===== src/rtl/qspi_initiator.sv =====
`default_nettype none
// ============================================================================
// Module   : qspi_initiator
// Purpose  : QSPI host engine; runs one SCK/CS/IO segment per request and can
//            chain segments under one CS. Optional abort_i via
//            QSPI_INITIATOR_ABORT_EN.
// Revision : 1.0  initial release
// ============================================================================
module qspi_initiator #(
    parameter int CLK_DIV = 2,
    parameter int DW      = 32
) (
    input  logic          clk_i,
    input  logic          reset_ni,
    input  logic          txn_valid_i,
    output logic          txn_ready_o,
    input  logic [1:0]    txn_mode_i,
    input  logic          txn_dir_i,
    input  logic [5:0]    txn_bc_i,
    input  logic [DW-1:0] txn_mosi_i,
    input  logic          txn_hold_i,
    output logic [DW-1:0] txn_miso_o,
    output logic          txn_done_o,
`ifdef QSPI_INITIATOR_ABORT_EN
    input  logic          abort_i,
`endif
    output logic          spi_sck_o,
    output logic          spi_sce_o,
    output logic [3:0]    spi_io_o,
    output logic [3:0]    spi_io_oe,
    input  logic [3:0]    spi_io_i
);

    typedef enum logic [2:0] {
        S_IDLE  = 3'd0,
        S_SETUP = 3'd1,
        S_HIGH  = 3'd2,
        S_LOW   = 3'd3,
        S_HOLD  = 3'd4,
        S_CSGAP = 3'd5,
        S_HELD  = 3'd6
    } state_t;

    localparam logic [7:0] C_DIV_LAST = 8'(CLK_DIV - 1);
    localparam logic [6:0] C_DW       = 7'(DW);

    state_t        r_state;
    logic [7:0]    r_div;
    logic [6:0]    r_beats;
    logic [1:0]    r_mode;
    logic          r_dir;
    logic          r_hold;
    logic [DW-1:0] r_tx;
    logic [DW-1:0] r_rx;
    logic          r_ready;
    logic          r_done;
    logic [DW-1:0] r_miso;
    logic          r_sck;
    logic          r_sce;
    logic [3:0]    r_io;
    logic [3:0]    r_oe;

    logic [6:0]    w_bc_up;
    logic [6:0]    w_eff;
    logic [6:0]    w_beats;
    logic [DW-1:0] w_tx_align;
    logic [DW-1:0] w_tx_next;
    logic          w_phase_end;
    logic          w_abort;

    // Outgoing bits are kept left-aligned so the current beat is always the MSBs.
    function automatic logic [3:0] lane_bits(input logic [DW-1:0] v, input logic [1:0] mode);
        case (mode)
            2'd1:    lane_bits = {2'b00, v[DW-1 -: 2]};
            2'd2:    lane_bits = v[DW-1 -: 4];
            default: lane_bits = {3'b000, v[DW-1]};
        endcase
    endfunction

    function automatic logic [DW-1:0] shift_out(input logic [DW-1:0] v, input logic [1:0] mode);
        case (mode)
            2'd1:    shift_out = {v[DW-3:0], 2'b00};
            2'd2:    shift_out = {v[DW-5:0], 4'b0000};
            default: shift_out = {v[DW-2:0], 1'b0};
        endcase
    endfunction

    // Single-lane reads take MISO from IO1; dual/quad take the low lanes.
    function automatic logic [DW-1:0] shift_in(input logic [DW-1:0] v, input logic [1:0] mode,
                                               input logic [3:0] io);
        case (mode)
            2'd1:    shift_in = {v[DW-3:0], io[1:0]};
            2'd2:    shift_in = {v[DW-5:0], io};
            default: shift_in = {v[DW-2:0], io[1]};
        endcase
    endfunction

    function automatic logic [3:0] oe_mask(input logic [1:0] mode);
        case (mode)
            2'd1:    oe_mask = 4'b0011;
            2'd2:    oe_mask = 4'b1111;
            default: oe_mask = 4'b0001;
        endcase
    endfunction

    always_comb begin
        case (txn_mode_i)
            2'd1: begin
                w_bc_up = ({1'b0, txn_bc_i} + 7'd1) & 7'b1111110;
                w_beats = '0;
            end
            2'd2: begin
                w_bc_up = ({1'b0, txn_bc_i} + 7'd3) & 7'b1111100;
                w_beats = '0;
            end
            default: begin
                w_bc_up = {1'b0, txn_bc_i};
                w_beats = '0;
            end
        endcase
        w_eff = (w_bc_up > C_DW) ? C_DW : w_bc_up;
        case (txn_mode_i)
            2'd1:    w_beats = w_eff >> 1;
            2'd2:    w_beats = w_eff >> 2;
            default: w_beats = w_eff;
        endcase
        w_tx_align  = txn_mosi_i << (C_DW - w_eff);
        w_tx_next   = shift_out(r_tx, r_mode);
        w_phase_end = (r_div == C_DIV_LAST);
`ifdef QSPI_INITIATOR_ABORT_EN
        // CSGAP is already the abort landing state; re-entering it would double the done pulse.
        w_abort = abort_i && (r_state != S_IDLE) && (r_state != S_CSGAP);
`else
        w_abort = 1'b0;
`endif
    end

    always_ff @(posedge clk_i) begin
        if (!reset_ni) begin
            r_state <= S_IDLE;
            r_div   <= '0;
            r_beats <= '0;
            r_mode  <= '0;
            r_dir   <= 1'b0;
            r_hold  <= 1'b0;
            r_tx    <= '0;
            r_rx    <= '0;
            r_ready <= 1'b0;
            r_done  <= 1'b0;
            r_miso  <= '0;
            r_sck   <= 1'b0;
            r_sce   <= 1'b1;
            r_io    <= '0;
            r_oe    <= '0;
        end else begin
            r_done <= 1'b0;
            if (w_abort) begin
                r_state <= S_CSGAP;
                r_div   <= '0;
                r_sck   <= 1'b0;
                r_oe    <= '0;
                r_sce   <= 1'b1;
                r_done  <= 1'b1;
                r_miso  <= '0;
                r_ready <= 1'b0;
            end else begin
                case (r_state)
                    S_IDLE, S_HELD: begin
                        if (!r_ready) begin
                            r_ready <= 1'b1;
                        end else if (txn_valid_i) begin
                            r_ready <= 1'b0;
                            r_mode  <= txn_mode_i;
                            r_dir   <= txn_dir_i;
                            r_hold  <= txn_hold_i;
                            if (w_eff == 7'd0) begin
                                // Empty segment: no clocks, CS left as it is.
                                r_done <= 1'b1;
                                r_miso <= '0;
                            end else begin
                                r_state <= S_SETUP;
                                r_div   <= '0;
                                r_sce   <= 1'b0;
                                r_beats <= w_beats;
                                r_tx    <= w_tx_align;
                                r_rx    <= '0;
                                if (txn_dir_i) begin
                                    r_io <= lane_bits(w_tx_align, txn_mode_i);
                                    r_oe <= oe_mask(txn_mode_i);
                                end else begin
                                    r_oe <= '0;
                                end
                            end
                        end
                    end
                    S_SETUP: begin
                        if (w_phase_end) begin
                            r_state <= S_HIGH;
                            r_div   <= '0;
                            r_sck   <= 1'b1;
                        end else begin
                            r_div <= r_div + 8'd1;
                        end
                    end
                    S_HIGH: begin
                        if (w_phase_end) begin
                            if (!r_dir) begin
                                r_rx <= shift_in(r_rx, r_mode, spi_io_i);
                            end else begin
                                r_io <= lane_bits(w_tx_next, r_mode);
                            end
                            r_tx    <= w_tx_next;
                            r_beats <= r_beats - 7'd1;
                            r_state <= S_LOW;
                            r_div   <= '0;
                            r_sck   <= 1'b0;
                        end else begin
                            r_div <= r_div + 8'd1;
                        end
                    end
                    S_LOW: begin
                        if (w_phase_end) begin
                            r_div <= '0;
                            if (r_beats != 7'd0) begin
                                r_state <= S_HIGH;
                                r_sck   <= 1'b1;
                            end else if (r_hold) begin
                                r_state <= S_HELD;
                                r_done  <= 1'b1;
                                r_ready <= 1'b1;
                                r_miso  <= r_dir ? '0 : r_rx;
                            end else begin
                                r_state <= S_HOLD;
                            end
                        end else begin
                            r_div <= r_div + 8'd1;
                        end
                    end
                    S_HOLD: begin
                        if (w_phase_end) begin
                            r_state <= S_CSGAP;
                            r_div   <= '0;
                            r_sce   <= 1'b1;
                            r_oe    <= '0;
                            r_done  <= 1'b1;
                            r_miso  <= r_dir ? '0 : r_rx;
                        end else begin
                            r_div <= r_div + 8'd1;
                        end
                    end
                    S_CSGAP: begin
                        if (w_phase_end) begin
                            r_state <= S_IDLE;
                            r_div   <= '0;
                            r_ready <= 1'b1;
                        end else begin
                            r_div <= r_div + 8'd1;
                        end
                    end
                    default: begin
                        r_state <= S_IDLE;
                        r_sce   <= 1'b1;
                        r_sck   <= 1'b0;
                        r_oe    <= '0;
                    end
                endcase
            end
        end
    end

    assign txn_ready_o = r_ready;
    assign txn_done_o  = r_done;
    assign txn_miso_o  = r_miso;
    assign spi_sck_o   = r_sck;
    assign spi_sce_o   = r_sce;
    assign spi_io_o    = r_io;
    assign spi_io_oe   = r_oe;

endmodule
`default_nettype wire

===== config.mk =====
export PLATFORM = asap7
export DESIGN_NAME = qspi_initiator
export DESIGN_NICKNAME = d
export VERILOG_FILES = /design/src/rtl/qspi_initiator.sv
export SDC_FILE = /design/constraint.sdc
export NUM_CORES = 1
export LEC_CHECK = 0
export ABC_AREA = 1
export BUFFER_PORTS_ARGS = -buffer_cell BUFx4_ASAP7_75t_R
export CAP_MARGIN = 20
export CORE_MARGIN = 1
export CORE_UTILIZATION = 45
export CORNER = TC
export CTS_CLUSTER_SIZE = 8
export DETAILED_ROUTE_END_ITERATION = 8
export PLACE_DENSITY_LB_ADDON = 0.25
export SYNTH_ARGS = -nofsm -noshare
export SYNTH_HDL_FRONTEND = slang
export SYNTH_SLANG_ARGS = --single-unit

===== constraint.sdc =====
# times in ps, capacitances in fF
create_clock -name clk_i -period 660 [get_ports clk_i]
set_input_delay 132 -clock clk_i [delete_from_list [all_inputs] [get_ports clk_i]]
set_output_delay 132 -clock clk_i [all_outputs]
set_load 5 [all_outputs]

* After elaboration in Yosys (flattened, before gate mapping)
Index checks and enable logic that the tools add are counted. W data, S select, Z words.
Storage, ports and cells: register bits 129, output and inout port bits 44
Cells by class: $add $sub $neg 5, reduce and logical (&&, ||, !) cells 21, mux-type cells 85, equality and inequality tests 26, order comparisons 1, bitwise logic cells 2, shift-type cells 1
Operator list (count):
- $mux W32 | 13
- $pmux W32 S2 | 3
- $mux W31 | 4
- $pmux W32 S3 | 1
- $pmux W31 S2 | 1
- $mux W4 | 11
- $pmux W7 S2 | 3
- $mux W7 | 5
- $mux W8 | 4
- $pmux W4 S2 | 4
- $shl A32 B7 Y32 | 1
- $ne A2 B2 Y1 const B | 15
- $mux W3 | 9
- $reduce_and A5 Y1 | 4
- $mux W1 | 19
- $pmux W3 S6 | 1
- $pmux W8 S2 | 1
- $reduce_and A8 Y1 | 2
- $pmux W4 S3 | 1
- $eq A3 B3 Y1 const B | 3
- $pmux W1 S3 | 3
- $add A8 B1 Y8 const B | 1
- $eq A8 B1 Y1 const B | 1
- $reduce_or A4 Y1 | 2
- other kinds (23) | 29

* Longest topological paths before layout
Gate-level depths: netlist (run 1).
word-level depth 12, gate-level depth with buffers 22, depth with buffers taken out 19

* Worst setup path before layout (run 1)
Ideal clock, no wire load.
path type in2reg, from in txn_mode_i[0], to reg r_io[1] (netlist: spi_io_o[1]), setup time 20.6 ps, arrival 529.7 ps, required time 639.4 ps, path slack 109.7 ps, stages on the path 18, path through BUFx6f > INVx2 > NOR2x2 > NAND2x2 > AOI21x1 > XOR2x1 > NOR2x1 > AOI21x1 > BUFx6f > NOR2x1 > XNOR2x2 > BUFx2 > OAI21x1 > AOI21x1 > OAI21x1 > AOI21x1 > AOI21x1 > AOI21x1
On the way: longest elaborated chain between the ends 12, elaborated cells on any way between the ends 16, those cells by class 1 x add/sub; 1 x order compare; 3 x eq/ne; 1 x shift; 8 x mux; 2 x reduce/logical
RTL lines:
- from (decl) | line 17 | input logic [1:0] txn_mode_i,
- $eq A2 B2 Y1 or $eq A2 B1 Y1 (tied branches) | line 73, 107
- $pmux W7 S2 | line 107 | case (txn_mode_i)
- $gt A7 B6 Y1 | line 121 | w_eff = (w_bc_up > C_DW) ? C_DW : w_bc_up;
- $mux W7 | line 121
- $sub A6 B7 Y7 | line 127 | w_tx_align = txn_mosi_i << (C_DW - w_eff);
- $shl A32 B7 Y32 | line 127
- $pmux W4 S2 | line 73 | case (mode)
- $mux W4 | line 187 | if (txn_dir_i) begin
- $mux W4 | line 176 | if (w_eff == 7'd0) begin
- $mux W4 | line 171 | end else if (txn_valid_i) begin
- $mux W4 | line 169 | if (!r_ready) begin
- $pmux W4 S2 | line 167 | case (r_state)
- to (signal assigned) | line 188 | r_io <= lane_bits(w_tx_align, txn_mode_i);
- to (signal assigned) | line 210 | r_io <= lane_bits(w_tx_next, r_mode);
- to (decl) | line 60 | logic [3:0] r_io;
Parallel ways exist; a longest one is shown, timed or not. The select of a mux whose other input is x is not followed. A chain may end at the register's enable or synchronous reset.

* Worst setup path after layout (run 1)
from in txn_mode_i[0], to reg r_io[2] (netlist: spi_io_o[2])
Same word-level chain as after synthesis.

==> key figures, run 1 <==
Hold path
  – HP Start: r_tx[7]$_SDFFE_PN0P_
  – Worst Hold Class: reg -> reg
  – Hold depth: 1
  – Hold endpoint: r_tx[7]$_SDFFE_PN0P_

Layout
  – # nets final: 1391
  – Fillcell total: 1732
  – Proportion of layout cells with a drive suffix above 1: 0.2856
  – Antenna cells: 0
  – Area Growth Syn to Fin: 10.52%

Floorplanning
  – Io pins: 93
  – DIE AREA: 407.7 um^2
  – Die Height: 20.19 um
  – Initial Utilization: 0.4538
  – Die width: 20.19 um
  – Core box area: 328.2 um^2
  – # rows: 67

Synth
  – Mapped Cells: 1303
  – Ys flop type: DFFHQNx1
  – Synth Register Bits: 128
  – Fraction of registers with async set/reset: 0
  – Mapped Avg Cell Area: 0.1143 um^2
  – Synth Warn #: 1
  – Seq/Total Area, Yosys: 0.2506
  – Synth top area share: 0.2506
  – Synth area leaders: DFFHQNx1, OA21x2, AOI21x1
  – Synthesized Nets: 1352
  – Synth unique cells: 38
  – Dominant cell type by area after synthesis: DFFHQNx1
  – Netlist Area Pre-Place: 148.9 um^2

Clock tree
  – Worst-path clk slew: 18 ps
  – Postcts setup bufs: 0
  – Clock latency on the worst-skew pair: 86 ps
  – Max Root-Sink Buffers: 2
  – Clock root buffer: BUFx4
  – CTS tree: built
  – CTS buffer count: 17
  – Post-CTS Resized: 0
  – Htree depth: 4
  – Post-CTS Hold Buffers: 0
  – Clock sinks: 128

Timing
  – Fmax: 1833 MHz
  – Slew Viols, Final: 0
  – Slew Limit Headroom: 0.2943
  – Hold Fails Final Rpt: 0
  – Final setup fails: 0
  – Crit path time final: 545.5 ps
  – RSZ-0062 raised after global routing: no
  – Setup TNS: 0 ps
  – Clk_skew: 8.323 ps
  – Hold WS: 61.19 ps
  – Part of the cycle the worst path needs: 0.8265
  – Setup slack after layout: 114.5 ps
  – Worst-Margin Slew: 225.8 ps

Route
  – DR pass1 iterations: 6
  – Routed WL: 3.358 mm
  – Post-route ant nets: 0
  – Initial DRC Count: 359
  – DR WL/cell: 2.255 um
  – Residual DRC: 0
  – DR vias: 11587
  – Vias per cell: 7.782

Worst setup path
  – Startpoint Class: input port
  – Required time worst endpoint: 725 ps
  – Critical path endpoint category: flip-flop
  – Worst r2r dst: r_rx[30]$_SDFFE_PN0P_
  – Worst r2r src: r_mode[1]$_SDFFE_PN0P_
  – Arr. time, crit path: 610 ps
  – Cell Chain, Critical Path: BUFx4 -> INVx2 -> NOR2x2 -> NAND2x2 -> AOI21x1 -> XOR2x1 -> NOR2x1 -> AOI21x1 -> NOR2x2 -> BUFx6f -> NOR2x1 -> OAI21x1 -> AOI21x1 -> OAI21x1 -> AOI21x1 -> NOR2x1 -> NOR2x1 -> OA21x2
  – CP Class: in -> reg
  – Slowest cell on the critical path: NOR2x2
  – CP peak stage delay: 53 ps
  – Max FO, Critical Path: 13
  – R2r worst-path depth: 8
  – Reg-to-reg slack, setup: 170 ps

Outcome
  – Status: finished, final reports clean

Global route
  – All-Layer GR Usage: 0.09974
  – Vias in the first global route: 10612
  – Largest net degree at the start of global routing: 95
  – Overflow after GRT: 0
  – First-pass GRT wire length: 5.369 mm

Placed design
  – Placement Setup Slack: 34.28 ps
  – GP Congestion: 0.5824
  – HPWL after DPL: 2.427 mm
  – Port bufs: 92

Run
  – Max cap viols: 0

Pwr
  – Peak supply drop: 3.271 mV
  – Pleak: 145.4 nW
  – PwrDens: 8834 mW/mm^2
[metrics by stage]
step,power [mW],utilization,std cells,cell area [um^2]
2_1_floorplan,1.054,-,1303,148.9
3_3_place_gp,1.173,0.4792,1457,157.3
3_5_place_dp,1.174,0.4792,1457,157.3
4_1_cts,1.456,0.5015,1489,164.6
5_1_grt,1.502,0.5015,1489,164.6
6_report,1.454,0.5015,1489,164.6
[logic make-up after synthesis]
kind of cell / synth area share
AOI/OAI and AO/OA: 0.4165
xor gates and xnor gates: 0.008713
buffers and inverters: 0.1096
DFF: 0.2506
and+or+nand+nor: 0.2145
[state kept, by name (all words and copies together) (netlist names)]
register and cells:
r_beats 7, r_dir 1, r_div 8, r_hold 1, r_mode 2, r_rx 32
r_state 3, r_tx 31, spi_io_o 4, spi_io_oe 3, spi_sce_o 1, spi_sck_o 1
txn_done_o 1, txn_miso_o 32, txn_ready_o 1
[how the worst max path moves through the flow]
stage	from	endpoint	slack (ps)	cells after the start
6_report	txn_mode_i[0]	spi_io_o[2]$_SDFFE_PN0P_	114	18
5_1_grt	txn_mode_i[0]	spi_io_o[2]$_SDFFE_PN0P_	100	18
4_1_cts	txn_mode_i[0]	spi_io_o[2]$_SDFFE_PN0P_	119	18
3_5_place_dp	txn_mode_i[0]	spi_io_o[2]$_SDFFE_PN0P_	34	18
3_3_place_gp	txn_mode_i[0]	spi_io_o[2]$_SDFFE_PN0P_	41	18
2_1_floorplan	txn_mode_i[0]	spi_io_o[1]$_SDFFE_PN0P_	110	18
[routing by layer]
metal  share of wire  vias to the layer above  track usage  routed length, um
M1                 -                     4625            -                  -
M2              0.40                     6254       0.2435               1351
M3              0.50                      637       0.2018               1668
M4             0.081                       69      0.02017                273
M5             0.019                        2      0.01706                 64
M6                 0                        0            0                  0
M7                 0                        -            0                  0
[worst max-delay path: cells and delay by family]
family                    cells  cell delay [ps]
and+or+nand+nor               7              169
AOI/OAI and AO/OA             7              182
buffers and inverters         3               81
xor gates and xnor gates      1               35
[layout by cell type, fill, tap and decap left out, types with 4 or more instances in the layout]
master,netlist,routed
BUFx3,8,19
OA21x2,148,148
AOI221x1,7,7
AOI211x1,21,21
OAI21x1,72,72
NAND2x1,39,39
BUFx10,0,16
DFFHQNx1,128,128
INVx1,186,186
INVx5,0,4
BUFx6f,4,9
AO22x1,25,25
AO221x1,53,53
NOR3x1,26,26
AND3x1,111,111
AOI21x1,93,93
XOR2x2,5,5
OA211x2,15,15
AO21x1,93,93
NOR2x1,73,73
AND2x2,51,51
NOR2x2,5,5
OR3x1,20,20
BUFx4,0,93
AO32x1,12,12
[cells in the mapped netlist, types with 3 or more instances]
cell,instances
OA211x2,15
AOI221x1,7
BUFx2,86
OAI21x1,72
AOI211x1,21
AO21x1,93
NOR3x1,26
AO22x1,25
AOI21x1,93
DFFHQNx1,128
AO221x1,53
OR3x1,20
AND2x2,51
AO32x1,12
NOR2x1,73
BUFx3,8
INVx2,3
BUFx6f,4
INVx1,186
NAND3x1,3
OA21x2,148
NAND2x1,39
NOR2x2,5
XOR2x2,5
AND3x1,111
[power breakdown]
group          internal [mW]  switching [mW]  total (mW)
clock                  0.165           0.121       0.286
combinational          0.321           0.465       0.786
sequential             0.353          0.0289       0.382
[area by class of cell]
cell class	instances	area, um^2	area share
Multi-Input combinational cell	885	95.28	0.5788
Sequential cell	128	37.32	0.2267
Timing Repair Buffer	120	12.36	0.07511
Inverter	190	8.398	0.05102
Clock buffer	20	4.680	0.02843
Tap cell	134	3.907	0.02374
Clock inverter	12	2.654	0.01612
Power figures use the tool's default switching activity.
==> run 2: changes to the inputs <==
==> constraint.sdc (replaced) <==
# times in ps, capacitances in fF
create_clock -name clk_i -period 485 [get_ports clk_i]
set_input_delay 97 -clock clk_i [delete_from_list [all_inputs] [get_ports clk_i]]
set_output_delay 97 -clock clk_i [all_outputs]
set_load 5 [all_outputs]
==> run 2 against run 1 <==
  * Hold slack got worse by 17 ps
  * Count of clock-buffer cells in the layout increased by 1
  * Wire length up 1.4%
  * Clock power increased by 28%
  * Largest power group unchanged
  * Global-route usage grew 0.20 points
  * First-iteration DRC count is 0.84% lower
  * Largest cell class unchanged
  * Cell count grew 6.4%
==> key figures, run 2 (synthesis results as in run 1) <==
Worst setup path
  – R2r worst-path depth: 11
  – Slowest cell on the critical path: BUFx3
  – Most used cell, CP: NOR2x1
  – Worst r2r src: r_state[0]$_SDFFE_PN0P_
  – Worst r2r dst: txn_miso_o[30]$_SDFFE_PN0P_
  – Crit path capture: spi_io_o[2]$_SDFFE_PN0P_
  – Reg-to-reg slack, setup: 46 ps
  – Max FO, Critical Path: 8
  – Critical path endpoint category: flip-flop
  – Required time worst endpoint: 559 ps
  – Worst Setup SP: txn_mode_i[1]
  – CP Class: in -> reg
  – Startpoint Class: input port
  – Arr. time, crit path: 524 ps
  – CP peak stage delay: 39 ps
  – Cell Chain, Critical Path: BUFx4 -> INVx2 -> NOR2x1 -> NAND2x1 -> AOI21x1 -> XOR2x1 -> NOR2x1 -> AOI21x1 -> BUFx3 -> NOR3x1 -> BUFx3 -> OAI21x1 -> AOI21x1 -> NOR2x1 -> OAI21x1 -> NOR2x1 -> NOR2x1 -> NOR2x1 -> OA21x2

Floorplanning
  – DIE AREA: 407.7 um^2
  – Io pins: 93
  – # rows: 67
  – Die width: 20.19 um
  – Die Height: 20.19 um
  – Initial Utilization: 0.4538
  – Core box area: 328.2 um^2

Route
  – DR pass1 iterations: 6
  – Residual DRC: 0
  – Routed WL: 3.404 mm
  – DR WL M4: 327 um
  – Wl on M2: 1.318 mm
  – Post-route ant nets: 0
  – Vias per cell: 7.637
  – Initial DRC Count: 356
  – DR WL/cell: 2.149 um
  – DR vias: 12097
  – M3 WL: 1.678 mm

Pwr
  – Switch share: 0.4148
  – Reg power frac: 0.256
  – Tot Pwr: 2.027 mW
  – Peak supply drop: 4.357 mV
  – Clock network power share: 0.181
  – Net switching power: 840.7 uW
  – Combinational power share: 0.563
  – Pleak: 159.6 nW
  – Int Power: 1.186 mW
  – PwrDens: 11710 mW/mm^2

Outcome
  – Status: finished, final reports clean

Layout
  – Most frequent cells in the layout: INVx1, OA21x2, DFFHQNx1, AND3x1
  – Antenna cells: 0
  – # nets final: 1486
  – Commonest non-fill, non-tap cell in the layout: INVx1
  – Proportion of layout cells with a drive suffix above 1: 0.3324
  – Finished Cell Area: 173.1 um^2
  – Area Growth Syn to Fin: 16.24%

Timing
  – Setup TNS: 0 ps
  – Worst-Margin Slew: 154.7 ps
  – Final setup fails: 0
  – Hold Fails Final Rpt: 0
  – Slew Limit Headroom: 0.5164
  – Clk_skew: 6.952 ps
  – RSZ-0062 raised after global routing: no
  – Crit path time final: 449.7 ps
  – Part of the cycle the worst path needs: 0.9272
  – Slew Viols, Final: 0
  – Setup slack after layout: 35.29 ps
  – Hold WS: 44.64 ps
  – Fmax: 2224 MHz

Clock tree
  – Htree depth: 4
  – Clock latency on the worst-skew pair: 87 ps
  – Post-CTS Hold Buffers: 0
  – Max Root-Sink Buffers: 2
  – Postcts setup bufs: 0
  – Post-CTS Resized: 0
  – Worst-path clk slew: 15 ps
  – CTS buffer count: 17
  – Clock root buffer: BUFx4
  – Clock sinks: 128
  – CTS tree: built

Global route
  – First-pass GRT wire length: 5.460 mm
  – Overflow after GRT: 0
  – Vias in the first global route: 10991
  – All-Layer GR Usage: 0.1017
  – Largest net degree at the start of global routing: 49

Placed design
  – Port bufs: 92
  – HPWL after DPL: 2.609 mm
  – GP Congestion: 0.6000
  – Placement Setup Slack: -45.92 ps
  – Placed inst area: 166.9 um^2

Hold path
  – Worst Hold Class: in -> reg

Run
  – Max cap viols: 0
## run 2: metal layers
metal	track usage	part of all wire
M7	0	0
M6	0	0
M5	0.02095	0.024
M4	0.02323	0.096
M3	0.2047	0.49
M2	0.2442	0.39
## run 2: critical path: cells and delay by family
family,cells,cell delay (ps)
AO/OA/AOI/OAI,6,126
buffers and inverters,4,116
XOR/XNOR,1,32
AND/OR/NAND/NOR,8,148
## run 2: final cells by class
cell class | count | area, um^2
Clock buffer | 21 | 4.476
Clock inverter | 11 | 1.720
Fill cell | 1777 | 155.1
Inverter | 190 | 8.398
Multi-Input combinational cell | 885 | 95.28
Sequential cell | 128 | 37.32
Tap cell | 134 | 3.907
Timing Repair Buffer | 215 | 22.02
## run 2: power by group through the flow
stage | Clock [mW] | Combinational [mW] | Sequential, mW
after floorplan | 0 | 0.913 | 0.523
after global placement | 0 | 1.14 | 0.530
after detailed placement | 0 | 1.14 | 0.530
after CTS | 0.369 | 1.14 | 0.519
after global routing | 0.380 | 1.19 | 0.522
final | 0.367 | 1.14 | 0.518
## run 2: worst min-delay path by stage
| stage | start | cells after the start | to | slack, ps |
|---|---|---|---|---|
| global route | txn_hold_i | 2 | r_hold$_SDFFE_PN0P_ | 40 |
| floorplan | r_tx[30]$_SDFFE_PN0P_ | 1 | r_tx[30]$_SDFFE_PN0P_ | 59 |
| detailed placement | r_tx[7]$_SDFFE_PN0P_ | 1 | r_tx[7]$_SDFFE_PN0P_ | 61 |
| finish | txn_hold_i | 2 | r_hold$_SDFFE_PN0P_ | 45 |
| global placement | r_tx[4]$_SDFFE_PN0P_ | 1 | r_tx[4]$_SDFFE_PN0P_ | 62 |
| CTS | txn_hold_i | 2 | r_hold$_SDFFE_PN0P_ | 43 |
## run 2: through the flow
step,utilization,instances
3_3_place_gp,0.5086,1552
6_report,0.5275,1584
3_5_place_dp,0.5086,1552
4_1_cts,0.5275,1584
2_1_floorplan,-,1303
5_1_grt,0.5275,1584
==> run 3: changes to the inputs <==
--- a/config.mk
+++ b/config.mk
@@ -9,7 +9,7 @@
 export BUFFER_PORTS_ARGS = -buffer_cell BUFx4_ASAP7_75t_R
 export CAP_MARGIN = 20
 export CORE_MARGIN = 1
-export CORE_UTILIZATION = 45
+export CORE_UTILIZATION = 55
 export CORNER = TC
 export CTS_CLUSTER_SIZE = 8
 export DETAILED_ROUTE_END_ITERATION = 8
==> run 3 against run 2 <==
  * Clock skew rose by 1.1 ps
  * Critical endpoint is now spi_io_o[3]$_SDFFE_PN0P_
  * Setup slack gained 7.6 ps
  * Hold slack improved by 1.1 ps
  * Critical path type unchanged
  * Maximum frequency is 1.7% higher
  * Non-clock buffer count decreased by 7
  * Critical path depth did not move
  * Clock power fell by 3%
  * Sequential share of layout area rose by 0.13 points
  * Global-route usage grew 1.3 points
  * First-iteration DRC count is 7.3% lower
==> key figures, run 3 (synthesis results as in run 1) <==
Timing
  – Slew Viols, Final: 0
  – Worst-Margin Slew: 164.5 ps
  – Hold WS: 45.72 ps
  – Fmax: 2262 MHz
  – Final setup fails: 0
  – Clk_skew: 8.003 ps
  – RSZ-0062 raised after global routing: no
  – Setup slack after layout: 42.89 ps
  – Slew Limit Headroom: 0.4858
  – Hold Fails Final Rpt: 0
  – Crit path time final: 442.1 ps
  – Part of the cycle the worst path needs: 0.9116

Route
  – Residual DRC: 0
  – Initial DRC Count: 330
  – Post-route ant nets: 0
  – DR vias: 12150
  – Routed WL: 3.279 mm
  – DR pass1 iterations: 6
  – Vias per cell: 7.774
  – DR WL/cell: 2.098 um

Global route
  – M3 usage: 0.2271
  – Grt peak-use layer: M2
  – First-pass GRT wire length: 5.233 mm
  – Vias in the first global route: 10871
  – Overflow after GRT: 0
  – All-Layer GR Usage: 0.1145
  – Largest net degree at the start of global routing: 55
  – M4 Usage GRT: 0.02464
  – M2 usage: 0.2851

Floorplanning
  – Core box area: 265.9 um^2
  – Die width: 18.46 um
  – Die Height: 18.46 um
  – DIE AREA: 340.6 um^2
  – Initial Utilization: 0.5600
  – Io pins: 93
  – # rows: 60

Layout
  – Proportion of layout cells with a drive suffix above 1: 0.3292
  – Most frequent cells in the layout: INVx1, OA21x2, DFFHQNx1, AND3x1
  – Area Growth Syn to Fin: 15.57%
  – # nets final: 1479
  – Antenna cells: 0
  – Commonest non-fill, non-tap cell in the layout: INVx1

Outcome
  – Status: finished, final reports clean

Clock tree
  – Worst-path clk slew: 15 ps
  – Clock sinks: 128
  – Postcts setup bufs: 0
  – Htree depth: 4
  – Clock root buffer: BUFx4
  – CTS buffer count: 17
  – Max Root-Sink Buffers: 2
  – CTS tree: built
  – Post-CTS Hold Buffers: 0
  – Clock latency on the worst-skew pair: 86 ps
  – Post-CTS Resized: 0

Worst setup path
  – Required time worst endpoint: 549 ps
  – Arr. time, crit path: 506 ps
  – Max FO, Critical Path: 29
  – Critical path endpoint category: flip-flop
  – Startpoint Class: input port
  – CP Class: in -> reg

Pwr
  – Pleak: 158.5 nW
  – Peak supply drop: 6.689 mV
  – PwrDens: 11660 mW/mm^2

Placed design
  – Placement Setup Slack: -36.31 ps
  – Port bufs: 92
  – GP Congestion: 0.5987
  – HPWL after DPL: 2.505 mm

Hold path
  – Worst Hold Class: in -> reg

Run
  – Max cap viols: 0
[run 3: per-layer routing]
layer  wire length [um]  vias up
M1                    -     4801
M2                 1271     6493
M3                 1594      781
M4                  348       75
M5                   65        0
M6                    0        0
M7                    0        -
[run 3: metrics by stage]
step           power [mW]  area (um^2)  setup TNS [ps]    util  cells
2_1_floorplan       1.436        149.1          -777.6       -   1303
3_3_place_gp        1.648        165.8          -943.2  0.6236   1531
3_5_place_dp        1.656        165.8           -1306  0.6236   1531
4_1_cts             2.007        172.1               0  0.6472   1563
5_1_grt             2.069        172.1               0  0.6472   1563
6_report            2.007        172.1               0  0.6472   1563
[run 3: layout make-up]
cell class	instances	area, um^2
inverters	190	8.398
well taps	120	3.499
multi-input cells	885	95.28
flip-flops and latches	128	37.32
clock inverters	12	1.954
repair buffers	208	21.35
fillers	1430	93.82
clock buffers	20	4.316
[run 3: worst paths after layout]
kind | from | end | slack [ps] | depth (start not counted)
worst min-delay path | txn_hold_i | r_hold$_SDFFE_PN0P_ | 46 | 2
worst max register to register | r_state[0]$_SDFFE_PN0P_ | txn_miso_o[28]$_SDFFE_PN0P_ | 46 | 11
worst max-delay path | txn_mode_i[1] | spi_io_o[3]$_SDFFE_PN0P_ | 43 | 19
worst min register to register | r_tx[30]$_SDFFE_PN0P_ | r_tx[30]$_SDFFE_PN0P_ | 62 | 1
[run 3: report_power, final]
part	switching, mW	internal, mW
clock network	0.154	0.204
registers	0.0376	0.481
logic	0.642	0.489
[run 3: critical path, cell delays in order]
cell and delay [ps]:
BUFx4 28, INVx2 14, NOR2x1 15, NAND2x1 22
AOI21x1 21, XOR2x1 31, NOR2x1 18, AOI21x1 20
BUFx6f 26, NOR3x1 13, BUFx10 32, BUFx6f 27
OA21x2 25, OAI21x1 13, AOI21x1 19, OAI21x1 14
AOI21x1 26, NAND2x1 16, AOI21x1 14
